### src/rtl/bcd_pkg.sv
// Shared BCD constants and helpers for the score counter and the display decoder.
package bcd_pkg;

  localparam int         DIGIT_W  = 4;
  localparam logic [3:0] BCD_MAX  = 4'd9;
  localparam logic [3:0] BCD_ZERO = 4'd0;

  // Steps above 9 cannot be shown in one digit, so they saturate at 9.
  function automatic logic [DIGIT_W-1:0] clampStep(input logic [DIGIT_W-1:0] raw);
    return (raw > BCD_MAX) ? BCD_MAX : raw;
  endfunction

endpackage

### src/rtl/bcd_score_counter_if.sv
// Control and result bundle between the hit-judgement logic and the score counter.
interface bcd_score_counter_if #(
  parameter int DIGITS = 4
);

  logic                  CLEAR;
  logic                  EN;
  logic [3:0]            INC;
  logic                  DEC;
  logic [4*DIGITS-1:0]   OUT;
  logic                  NEXT;
  logic                  BORROW;
  logic                  ZERO;
  logic                  MAXED;

  modport master (
    output CLEAR, EN, INC, DEC,
    input  OUT, NEXT, BORROW, ZERO, MAXED
  );

  modport slave (
    input  CLEAR, EN, INC, DEC,
    output OUT, NEXT, BORROW, ZERO, MAXED
  );

endinterface

### src/rtl/bcd_digit_cell.sv
// One BCD digit: add-with-carry, or subtract-with-borrow when sub is set.
module bcd_digit_cell
  import bcd_pkg::*;
(
  input  logic [DIGIT_W-1:0] d,
  input  logic [DIGIT_W-1:0] addend,
  input  logic               cin,
  input  logic               sub,
  output logic [DIGIT_W-1:0] q,
  output logic               cout
);

  logic [DIGIT_W:0] sum;

  // In subtract mode cin is the borrow-in and addend is ignored.
  always_comb begin
    sum  = {1'b0, d} + {1'b0, addend} + {{DIGIT_W{1'b0}}, cin};
    q    = d;
    cout = 1'b0;
    if (sub) begin
      if (cin) begin
        if (d == BCD_ZERO) begin
          q    = BCD_MAX;
          cout = 1'b1;
        end else begin
          q = d - 4'd1;
        end
      end
    end else if (sum > {1'b0, BCD_MAX}) begin
      q    = DIGIT_W'(sum - 5'd10);
      cout = 1'b1;
    end else begin
      q = sum[DIGIT_W-1:0];
    end
  end

endmodule

### src/rtl/bcd_score_counter.sv
// Multi-digit BCD score counter with step 0..9, decrement, wrap/saturate and carry/borrow pulses.
module bcd_score_counter
  import bcd_pkg::*;
#(
  parameter int DIGITS   = 4,
  parameter bit SATURATE = 1'b1
) (
  input  logic                CLOCK,
  input  logic                RESET,
  bcd_score_counter_if.slave  bus
);

  localparam int W = DIGIT_W * DIGITS;
  localparam logic [W-1:0] ALL_NINES = {DIGITS{BCD_MAX}};

  logic [W-1:0]       count_q, count_d;
  logic               next_q, next_d;
  logic               borrow_q, borrow_d;
  logic               zero_q, maxed_q;
  logic [W-1:0]       cellSum;
  logic [DIGITS:0]    carryChain;
  logic [DIGIT_W-1:0] incClamped;
  logic [DIGIT_W-1:0] stepMag;
  logic               doAdd, doSub;

  // Net step is min(INC,9) - DEC: positive adds, exactly -1 subtracts, zero holds.
  assign incClamped = clampStep(bus.INC);
  assign doAdd      = bus.EN && (incClamped > {3'b000, bus.DEC});
  assign doSub      = bus.EN && (incClamped == BCD_ZERO) && bus.DEC;
  assign stepMag    = incClamped - {3'b000, bus.DEC};

  assign carryChain[0] = doSub;

  for (genvar g = 0; g < DIGITS; g++) begin : gen_digit
    bcd_digit_cell u_cell (
      .d      (count_q[g*DIGIT_W +: DIGIT_W]),
      .addend ((g == 0) ? stepMag : BCD_ZERO),
      .cin    (carryChain[g]),
      .sub    (doSub),
      .q      (cellSum[g*DIGIT_W +: DIGIT_W]),
      .cout   (carryChain[g+1])
    );
  end

  always_comb begin
    count_d  = count_q;
    next_d   = 1'b0;
    borrow_d = 1'b0;
    if (bus.CLEAR) begin
      count_d = '0;
    end else if (doAdd) begin
      count_d = cellSum;
      if (carryChain[DIGITS]) begin
        next_d = 1'b1;
        if (SATURATE) count_d = ALL_NINES;
      end
    end else if (doSub) begin
      count_d = cellSum;
      if (carryChain[DIGITS]) begin
        borrow_d = 1'b1;
        if (SATURATE) count_d = '0;
      end
    end
  end

  // Flags are computed from the next value so they line up with OUT.
  always_ff @(posedge CLOCK) begin
    if (!RESET) begin
      count_q  <= '0;
      next_q   <= 1'b0;
      borrow_q <= 1'b0;
      zero_q   <= 1'b1;
      maxed_q  <= 1'b0;
    end else begin
      count_q  <= count_d;
      next_q   <= next_d;
      borrow_q <= borrow_d;
      zero_q   <= (count_d == '0);
      maxed_q  <= (count_d == ALL_NINES);
    end
  end

  assign bus.OUT    = count_q;
  assign bus.NEXT   = next_q;
  assign bus.BORROW = borrow_q;
  assign bus.ZERO   = zero_q;
  assign bus.MAXED  = maxed_q;

endmodule

### src/flat_wrapper.sv
// flat-port wrapper written by rule: the top's interface ports become plain ports
module bcd_score_counter_flat import bcd_pkg::*;
#(
  parameter int DIGITS   = 4,
  parameter bit SATURATE = 1'b1
)
  (CLOCK, RESET, bus_CLEAR, bus_EN, bus_INC, bus_DEC, bus_OUT, bus_NEXT, bus_BORROW, bus_ZERO, bus_MAXED);
  bcd_score_counter_if #(.DIGITS(DIGITS)) bus_i ();
  input  logic CLOCK;
  input  logic RESET;
  input wire logic [$bits(bus_i.CLEAR)-1:0] bus_CLEAR;
  input wire logic [$bits(bus_i.EN)-1:0] bus_EN;
  input wire logic [$bits(bus_i.INC)-1:0] bus_INC;
  input wire logic [$bits(bus_i.DEC)-1:0] bus_DEC;
  output wire logic [$bits(bus_i.OUT)-1:0] bus_OUT;
  output wire logic [$bits(bus_i.NEXT)-1:0] bus_NEXT;
  output wire logic [$bits(bus_i.BORROW)-1:0] bus_BORROW;
  output wire logic [$bits(bus_i.ZERO)-1:0] bus_ZERO;
  output wire logic [$bits(bus_i.MAXED)-1:0] bus_MAXED;
  assign bus_i.CLEAR = bus_CLEAR;
  assign bus_i.EN = bus_EN;
  assign bus_i.INC = bus_INC;
  assign bus_i.DEC = bus_DEC;
  assign bus_OUT = bus_i.OUT;
  assign bus_NEXT = bus_i.NEXT;
  assign bus_BORROW = bus_i.BORROW;
  assign bus_ZERO = bus_i.ZERO;
  assign bus_MAXED = bus_i.MAXED;
  bcd_score_counter #(.DIGITS(DIGITS), .SATURATE(SATURATE)) u_core (.CLOCK(CLOCK), .RESET(RESET), .bus(bus_i));
endmodule
### config.mk
export PLATFORM = asap7
export DESIGN_NAME = bcd_score_counter_flat
export DESIGN_NICKNAME = d
export VERILOG_FILES = /design/src/rtl/bcd_pkg.sv /design/src/rtl/bcd_score_counter_if.sv /design/src/rtl/bcd_digit_cell.sv /design/src/rtl/bcd_score_counter.sv /design/src/flat_wrapper.sv
export SDC_FILE = /design/constraint.sdc
export NUM_CORES = 1
export LEC_CHECK = 0
export ABC_AREA = 1
export BUFFER_PORTS_ARGS = -buffer_cell BUFx2_ASAP7_75t_R
export CORE_MARGIN = 1.5
export CORE_UTILIZATION = 54
export CORNER = TC
export CTS_CLUSTER_SIZE = 8
export DETAILED_ROUTE_END_ITERATION = 8
export HOLD_SLACK_MARGIN = 5.0
export PLACE_DENSITY = 0.76
export SYNTH_ARGS = -nofsm -noshare
export SYNTH_HDL_FRONTEND = slang
export SYNTH_SLANG_ARGS = --single-unit
export TNS_END_PERCENT = 100
### constraint.sdc
# times in ps, capacitances in fF
create_clock -name CLOCK -period 1000 [get_ports CLOCK]
set_input_delay 200 -clock CLOCK [delete_from_list [all_inputs] [get_ports CLOCK]]
set_output_delay 200 -clock CLOCK [all_outputs]
set_load 1 [all_outputs]
Yosys cells after proc, flatten, opt, wreduce, memory -nomap -nowiden. Index checks and enable logic that the tools add are counted.

Register bits: 20. Input bits: 9. Output and inout port bits: 20. Word-level logic and storage cells: 77.

$add $sub $neg: 14. Magnitude comparators: 6. Eq/ne operators: 1. Muxes and demuxes: 37. Bitwise operators: 3. Reduce and logical (&&, ||, !) cells: 11.

Operators by type and width (number): 16-bit 2-to-1 mux (5); 4-bit 2-to-1 mux (16); 5-bit by 4-bit > comparator with 1-bit output (second input constant) (4); 4-bit logical NOT (5); 16-bit == test (second input constant) (1); 16-bit logical NOT (1); 1-bit 2-to-1 mux (16); 4-bit by 1-bit subtractor with 4-bit output (second input constant) (4); 4-bit subtractor (second input constant) (4); 4-bit by 1-bit adder with 5-bit output (3); 4-bit by 4-bit adder with 5-bit output (1); 5-bit by 1-bit adder with 5-bit output (1); 4-bit by 1-bit > comparator with 1-bit output (1); 4-bit > comparator (second input constant) (1); 4-bit OR reduction (1); 4-bit by 1-bit subtractor with 4-bit output (1); 1-bit logical AND (3); 1-bit inverter (3); 3-bit OR reduction (1).

Logic depth before layout (Yosys ltp). Gate-level depths: netlist of the first run.

Depth in word-level cells: 26. Gate-level depth with buffers: 32. Mapped depth without buffers: 29.

By module. Synthesis of the first run repeated with hierarchy kept, for this count alone.

Cell total of the unflattened synthesis: 446. Area, all modules: 45.985 µm².

Modules (own cells, without submodules): bcd_digit_cell (times used 4, cells each 61, area each 5.788 µm², seq. area each 0.000 µm²); bcd_score_counter (times used 1, cells each 202, area each 22.832 µm², seq. area each 5.832 µm²).

Worst setup path before layout of the first run. OpenSTA, ideal clock, no wires.

Path kind: input-to-reg. Start point: input port bus_INC[1]. End point: register u_core.maxed_q, in the netlist u_core.bus.MAXED. Setup time: 20.2 ps. Arrival: 920.7 ps. Data required time: 979.8 ps. Setup slack: 59.1 ps. Stages: 31. Buffers on the path: 3. Cells stage by stage: BUFx6f > OAI21x1 > NAND2x1 > NOR2x1 > AND3x4 > AND2x4 > INVx1 > BUFx4f > BUFx6f > AO21x1 > OA21x2 > OA21x2 > FAx1 > INVx1 > OAI21x1 > AOI21x1 > OAI21x1 > OAI21x1 > AOI21x1 > AOI21x1 > AOI21x1 > AOI21x1 > AOI21x1 > AOI21x1 > NAND2x2 > INVx3 > AOI21x1 > AOI21x1 > NOR2x1 > NAND2x1 > NOR2x2.

Cells in the longest elaborated chain, start to end: 26. Elaborated cells on any way between the ends: 49. Those cells by class: 10 x add/sub; 6 x order compare; 1 x eq/ne; 28 x mux; 4 x reduce/logical.

Ends and longest elaborated chain: start, declared (line flat_wrapper.sv:13) `input wire logic [$bits(bus_i.INC)-1:0] bus_INC;`; 4-bit > comparator (line bcd_pkg.sv:10) `return (raw > BCD_MAX) ? BCD_MAX : raw;`; 4-bit 2-to-1 mux (*) (line bcd_pkg.sv:10); branches (longest 21 deep; another with 4-bit by 4-bit adder with 5-bit output); 16-bit 2-to-1 mux (*) (line bcd_score_counter.sv:51) `end else if (doAdd) begin`; 16-bit 2-to-1 mux (*) (line bcd_score_counter.sv:49) `if (bus.CLEAR) begin`; 16-bit == test (*) (line bcd_score_counter.sv:79) `maxed_q <= (count_d == ALL_NINES);`; end signal, assigned (line bcd_score_counter.sv:79); end, declared (line bcd_score_counter.sv:19) `logic zero_q, maxed_q;`.

Every way passes the cells marked *. A chain may end at the register's enable or synchronous reset.

Final worst setup path of the first run.
Start point: input port bus_INC[1]. End point: register u_core.zero_q, in the netlist u_core.bus.ZERO.

Cells in the longest elaborated chain, start to end: 26. Elaborated cells on any way between the ends: 49. Those cells by class: 10 x add/sub; 6 x order compare; 28 x mux; 5 x reduce/logical.

Ends and longest elaborated chain: 4-bit > comparator (line bcd_pkg.sv:10); 4-bit 2-to-1 mux (*) (line bcd_pkg.sv:10); branches (longest 21 deep; another with 4-bit by 4-bit adder with 5-bit output); 16-bit 2-to-1 mux (*) (line bcd_score_counter.sv:51); 16-bit 2-to-1 mux (*) (line bcd_score_counter.sv:49); 16-bit logical NOT (*) (line bcd_score_counter.sv:78) `zero_q <= (count_d == '0);`; end signal, assigned (line bcd_score_counter.sv:78); end, declared (line bcd_score_counter.sv:19).

Marks and branches as above.

==> results of run 1 <==
layer usage:
layer | GRT usage, % | wire (microns) | vias up
M4 | 2.203 | 76 | 26
M2 | 16.38 | 277 | 1585
M3 | 14.60 | 364 | 186
M6 | 0 | 0 | 0
M7 | 0 | 0 | -
M5 | 1.353 | 18 | 0
M1 | - | - | 1177
sequential cells by signal, indices dropped and copies added (netlist names):
name               count
u_core.bus.BORROW      1
u_core.bus.MAXED       1
u_core.bus.ZERO        1
u_core.bus.OUT        16
u_core.bus.NEXT        1
metrics by stage:
stage	hold WS (ps)	area, sq um
2_1_floorplan	89.72	37.40
3_3_place_gp	93.98	39.67
3_5_place_dp	95.89	39.67
4_1_cts	95.04	39.96
5_1_grt	101.0	39.96
6_report	94.96	39.96
worst max-delay path: cells and delay by family:
| family | cells | cell delay [ps] |
|---|---|---|
| compound gates | 17 | 435 |
| buf+inv | 4 | 85 |
| fa+ha+maj | 1 | 69 |
| simple gates | 7 | 153 |
power breakdown:
part | total [uW] | switching (uW) | leakage (uW) | internal (uW)
Clock | 11.7 | 8.12 | 0.000281 | 3.54
Combinational | 26.6 | 16.2 | 0.0329 | 10.4
Sequential | 25.4 | 0.965 | 0.00440 | 24.4
Total | 63.7 | 25.3 | 0.0376 | 38.4
worst max-delay path by stage:
stage	depth (start not counted)	slack, ps	startpoint	endpoint
floorplan	31	59	bus_INC[1]	u_core.bus.MAXED
global placement	29	52	bus_INC[1]	u_core.bus.MAXED
detailed placement	29	34	bus_INC[1]	u_core.bus.MAXED
CTS	29	93	bus_INC[1]	u_core.bus.MAXED
global route	29	58	bus_INC[1]	u_core.bus.ZERO
finish	29	84	bus_INC[1]	u_core.bus.ZERO
layout make-up:
class / instances / area (sq um)
multi-input combinational: 256 / 27.56
fill: 391 / 26.96
sequential: 20 / 5.832
inverter: 51 / 2.318
timing repair buffer: 30 / 2.216
tap: 60 / 1.750
clock buffer: 3 / 0.2187
clock inverter: 1 / 0.07290
cell usage after synthesis, types with 2 or more instances:
library cell	n
AND2x2	11
AND3x1	14
AND4x2	2
AO21x1	27
AO22x1	4
AOI21x1	53
BUFx2	4
BUFx3	5
BUFx6f	5
DFFHQNx1	20
FAx1	2
INVx1	46
INVx2	4
NAND2x1	18
NOR2x1	48
NOR3x1	2
OA21x2	10
OA22x2	2
OAI21x1	34
OR3x1	3
XOR2x2	10
kinds of logic after synthesis:
group,after synthesis
compound gates,135
simple gates,108
flops,20
fa+ha+maj,2
xor+xnor,11
buf+inv,67
==> impl_summary.log, run 1 <==
INFO  metric run_status = finished, final reports clean
INFO  metric io_pins = 29
INFO  metric fp-row-count = 30
INFO  metric synth_async_sr_flop_share = 0%
INFO  metric fp.dieArea = about 130 sq um
INFO  metric post_drt_wl_per_cell = 1.751 microns
INFO  metric synth-seq-area-share = between 15 and 20%
INFO  metric routed_via_density = ~7
INFO  metric core_area = about 67 sq um
INFO  metric synth.avg_cell_area = roughly 0.11 sq um
INFO  metric synth_largest_type_area_fraction = ~17%
INFO  metric setup_ws = ~84 ps
INFO  metric critPathMostFrequentCell = AOI21x1
INFO  metric critical_path_required = between 1000 and 1500 ps
INFO  metric end_kind = flip-flop
INFO  metric unrepaired_setup_endpoints_after_global_routing = no
INFO  metric post_synthesis_share_of_cell_area_spent_on_and_or_nand_and_nor_gates = between 20 and 30%
INFO  metric finish.utilization = between 50% and 60%
INFO  metric cts_num_sinks = 20
INFO  metric ctsLongestPathBuffers = 2
INFO  metric regToRegSetupSlack = 269 ps
INFO  metric netlist_top_cells_area = AOI21x1, DFFHQNx1, NOR2x1
INFO  metric cpMaxStageDelayCell = FAx1
INFO  metric dr.pass1.iters = 2
INFO  metric synth_flop_cell = DFFHQNx1
INFO  metric nNetsFinal = 373
INFO  metric die-width = 11.32 microns
INFO  metric track_usage = 7.156%
INFO  metric mappedNetlistNets = between 300 and 400
INFO  metric drt-total-wl = ~740 microns
INFO  metric synth_comb_area_leader = compound AO/OA/AOI/OAI gates
INFO  metric diodes = 0
INFO  metric max-cap-violations = 0
INFO  metric hold-path-endpoint = u_core.bus.OUT[9]
INFO  metric layout_commonest_cell = AOI21x1
INFO  metric total_power = ~64 uW
INFO  metric power.density_cell_area = about 1600 nW/um^2
INFO  metric clock.fmax = between 1 and 1.5 GHz
INFO  metric p_leak = about 0.038 uW
INFO  metric post-cts-setup-buffers = 0
INFO  metric layout_common_cells = AOI21x1, NOR2x1, INVx1, OAI21x1, BUFx2
INFO  metric timing.hold.worst.start = u_core.bus.OUT[9]
INFO  metric synth_area_leader_cell = AOI21x1
INFO  metric vias_in_the_first_global_route = approximately 2700
INFO  metric dp.final_hpwl = around 610 microns
INFO  metric synth.cell_area = approximately 37 sq um
INFO  metric maximum_number_of_pins_on_one_net_before_global_route_repair = 20
INFO  metric post_route_cells_drive_above_1_share = between 20% and 30%
INFO  metric cts_buffers = 3
INFO  metric min_path_type = reg -> reg
INFO  metric layout_worst_path_cycle_share = approximately nine tenths
INFO  metric clockRootBuffer = BUFx2
INFO  metric layoutNonFillerInstCount = 421
INFO  metric hold_viol = 0
INFO  metric worstHoldPathCells = 3
INFO  metric max_slew.worst_pin.slew = around 170 ps
INFO  metric synth_compound_area_share = between 40% and 50%
INFO  metric grt_first_pass_wirelength = approximately 1200 microns
INFO  metric worst-path-max-fanout = 9
INFO  metric global_route.overflow_total = 0
INFO  metric relSlewSlack = 47.43%
INFO  metric cts_tree = done
INFO  metric placed_cells = around 420
INFO  metric post-place-ws = approximately 34 ps
INFO  metric irDropWorstVdd = roughly 0.00053 V
INFO  metric drt_initial_violations = 85
INFO  metric synth.yosys.warnings = 1
INFO  metric crit-reg2reg-capture = u_core.bus.ZERO
INFO  metric drc = 0
INFO  metric synthAdderAreaFrac = around 1.1%
INFO  metric syn-instance-count = approximately 340
INFO  metric io_buffer_count = 28
INFO  metric crit_path_start_kind = input port
INFO  metric fin_setup_tns = 0 ps
INFO  metric clk_pin_slew = between 30 and 40 ps
INFO  metric via_count = between 2000 and 3000
INFO  metric setup-violations-final = 0
INFO  metric postCtsHoldBufs = 0
INFO  metric synthXorXnorAreaFrac = 4.717%
INFO  metric antenna_violating_nets_post_route = 0
INFO  metric post-route-min-period = 915.5 ps
INFO  metric worst_clock_skew = about 4.4 ps
INFO  metric die_height = 11.32 microns
INFO  metric post_cts.resized_instances = 0
INFO  metric number_of_library_cell_types_mapped_by_synthesis = 40
INFO  metric final_max_slew_viols = 0
INFO  metric globalplace.congestion = between 0.5 and 0.6
INFO  metric syn2layout_area_growth = 6.861%
INFO  metric r2r_cells = 23
INFO  metric worstSkewPairLatency = about 49 ps
INFO  metric cpPeakStageDelay = between 60 and 70 ps
INFO  metric arrival = approximately 950 ps
INFO  metric effective_utilization_at_floorplan = between 50% and 60%
INFO  metric path_class = in -> reg
INFO  metric cts_htree_levels = 1
INFO  metric timing.rr.start = u_core.bus.OUT[2]
INFO  metric yosys_register_bits = 20
Note: power is estimated with default switching activity, not from simulation.
==> run 2: changes to the inputs <==
Settings changed: CORE_MARGIN 1.5 to unset.
==> impl_summary.log, run 2 (synthesized netlist as in run 1, its figures left out) <==
INFO  metric run_status = finished, final reports clean (unchanged)
INFO  metric power.share.combinational = 41.9% (was 41.8%)
INFO  metric intPower = 38.36 uW (unchanged)
INFO  metric cts_htree_levels = 1 (unchanged)
INFO  metric worstSkewPairLatency = 50 ps (was 49 ps)
INFO  metric power.switching_fraction = 39.69% (was 39.68%)
INFO  metric end_kind = flip-flop (unchanged)
INFO  metric critPathMostFrequentCell = AOI21x1 (unchanged)
INFO  metric via_count = 2921 (was 2974)
INFO  metric post_route_cells_drive_above_1_share = 22.71% (unchanged)
INFO  metric min_path_type = reg -> reg (unchanged)
INFO  metric effective_utilization_at_floorplan = 55.88% (unchanged)
INFO  metric layout_common_cells = AOI21x1, NOR2x1, INVx1, OAI21x1, BUFx2 (unchanged)
INFO  metric regToRegSetupSlack = 272 ps (was 269 ps)
INFO  metric die_height = 10.32 microns (was 11.32 microns)
INFO  metric post-route-min-period = 908.2 ps (was 915.5 ps)
INFO  metric fin_setup_tns = 0 ps (unchanged)
INFO  metric cts_buffers = 3 (unchanged)
INFO  metric drc = 0 (unchanged)
INFO  metric arrival = 947 ps (was 952 ps)
INFO  metric power.density_cell_area = 1593 nW/um^2 (about the same)
INFO  metric post_drt_wl_per_cell = 1.727 microns (was 1.751 microns)
INFO  metric irDropWorstVdd = 0.0005142 V (was 0.0005277 V)
INFO  metric cpMaxStageDelayCell = FAx1 (unchanged)
INFO  metric clockRootBuffer = BUFx2 (unchanged)
INFO  metric grt_first_pass_wirelength = 1235 microns (was 1202 microns)
INFO  metric layoutNonFillerInstCount = 421 (unchanged)
INFO  metric layout_commonest_cell = AOI21x1 (unchanged)
INFO  metric postCtsHoldBufs = 0 (unchanged)
INFO  metric total_power = 63.66 uW (was 63.65 uW)
INFO  metric crit_path_start_kind = input port (unchanged)
INFO  metric antenna_violating_nets_post_route = 0 (unchanged)
INFO  metric p_leak = 0.03759 uW (unchanged)
INFO  metric diodes = 0 (unchanged)
INFO  metric syn2layout_area_growth = 6.861% (unchanged)
INFO  metric crit-reg2reg-capture = u_core.bus.MAXED (was u_core.bus.ZERO)
INFO  metric dr.pass1.iters = 3 (was 2)
INFO  metric drt_initial_violations = 27 (was 85)
INFO  metric fill_cells = 411 (was 391)
INFO  metric cpPeakStageDelay = 69 ps (about the same)
INFO  metric max-cap-violations = 0 (unchanged)
INFO  metric unrepaired_setup_endpoints_after_global_routing = no (unchanged)
INFO  metric dp.final_hpwl = 611.1 microns (was 612.3 microns)
INFO  metric worst_clock_skew = 6.286 ps (was 4.397 ps)
INFO  metric switching_power = 25.27 uW (was 25.26 uW)
INFO  metric clk_pin_slew = 41 ps (was 39 ps)
INFO  metric setup-violations-final = 0 (unchanged)
INFO  metric hold_viol = 0 (unchanged)
INFO  metric post_cts.resized_instances = 0 (unchanged)
INFO  metric drt-total-wl = 727 microns (was 737 microns)
INFO  metric sequentialPowerShare = 40.0% (was 39.9%)
INFO  metric fp.dieArea = 106.5 sq um (was 128.2 sq um)
INFO  metric cts_num_sinks = 20 (unchanged)
INFO  metric post-cts-setup-buffers = 0 (unchanged)
INFO  metric routed_via_density = 6.938 (was 7.064)
INFO  metric critPathCapture = u_core.bus.MAXED (was u_core.bus.ZERO)
INFO  metric final.hold.worst_slack = 93.69 ps (was 94.96 ps)
INFO  metric max_slew.worst_pin.slew = 168.4 ps (was 168.2 ps)
INFO  metric core_area = 66.92 sq um (unchanged)
INFO  metric clock.fmax = 1.101 GHz (was 1.092 GHz)
INFO  metric timing.rr.start = u_core.bus.OUT[2] (unchanged)
INFO  metric path_class = in -> reg (unchanged)
INFO  metric layout_worst_path_cycle_share = 90.82% (was 91.55%)
INFO  metric r2r_cells = 23 (unchanged)
INFO  metric track_usage = 8.605% (was 7.156%)
INFO  metric relSlewSlack = 47.37% (was 47.43%)
INFO  metric critical_path_required = 1038 ps (was 1036 ps)
INFO  metric placed_cells = 417 (unchanged)
INFO  metric ctsLongestPathBuffers = 2 (unchanged)
INFO  metric final_max_slew_viols = 0 (unchanged)
INFO  metric die-width = 10.32 microns (was 11.32 microns)
INFO  metric global_route.overflow_total = 0 (unchanged)
INFO  metric cts_tree = done (unchanged)
INFO  metric io_buffer_count = 28 (unchanged)
INFO  metric vias_in_the_first_global_route = 2770 (was 2672)
INFO  metric worstSetupStartpoint = bus_INC[1] (unchanged)
INFO  metric fp-row-count = 30 (unchanged)
INFO  metric pwr-share-clk = 18.2% (was 18.3%)
INFO  metric globalplace.congestion = 0.6056 (was 0.5842)
INFO  metric flip_flop_count_of_the_largest_register_all_copies_and_words_added = 16 (unchanged)
INFO  metric nNetsFinal = 373 (unchanged)
INFO  metric maximum_number_of_pins_on_one_net_before_global_route_repair = 20 (unchanged)
INFO  metric io_pins = 29 (unchanged)
INFO  metric worst-path-max-fanout = 9 (unchanged)
run 2: through the flow:
| stage | cell area [sq um] | utilization (%) | setup WS [ps] |
|---|---|---|---|
| 3_3_place_gp | 39.67 | 59.28 | 53.89 |
| 3_5_place_dp | 39.67 | 59.28 | 43.41 |
| 5_1_grt | 39.96 | 59.72 | 60.20 |
| 6_report | 39.96 | 59.72 | 91.83 |
| 4_1_cts | 39.96 | 59.72 | 101.2 |
| 2_1_floorplan | 37.40 | - | 59.12 |
run 2: worst max-delay path, delay by kind of cell:
kind	cells	cell delay (ps)
AOI/OAI and AO/OA	16	420
adders and majority gates	1	69
and+or+nand+nor	8	164
buffers and inverters	4	84
run 2: worst min-delay path by stage:
stage	startpoint	to	slack [ps]	cells after the start
3_5_place_dp	u_core.bus.OUT[9]	u_core.bus.OUT[9]	95	3
3_3_place_gp	u_core.bus.OUT[9]	u_core.bus.OUT[9]	94	3
2_1_floorplan	u_core.bus.OUT[9]	u_core.bus.OUT[9]	90	4
4_1_cts	u_core.bus.OUT[9]	u_core.bus.OUT[9]	94	3
5_1_grt	u_core.bus.OUT[9]	u_core.bus.OUT[9]	98	3
6_report	u_core.bus.OUT[9]	u_core.bus.OUT[9]	94	3
run 2: routing by layer:
metal	up-vias	wire [microns]	part of all wire (%)	global-route usage, %
M2	1580	279	38	19.85
M4	29	58	8.0	2.058
M5	0	22	3.0	1.986
M1	1177	-	-	-
M7	-	0	0	0
M3	135	367	50	17.50
M6	0	0	0	0
run 2: area by class of cell:
type | count | area, sq um | share of cell area (%)
Clock buffer | 3 | 0.2187 | 0.5472
Sequential cell | 20 | 5.832 | 14.59
Clock inverter | 1 | 0.07290 | 0.1824
Tap cell | 60 | 1.750 | 4.378
Timing Repair Buffer | 30 | 2.216 | 5.545
Multi-Input combinational cell | 256 | 27.56 | 68.95
Inverter | 51 | 2.318 | 5.801
run 2: power groups by stage:
stage	combinational, uW	clock (uW)	sequential (uW)
final	26.7	11.6	25.4
after global placement	26.4	0	26.5
after detailed placement	26.5	0	26.5
after floorplan	23.9	0	26.0
after CTS	26.6	11.6	25.4
after global routing	28.0	12.4	25.5
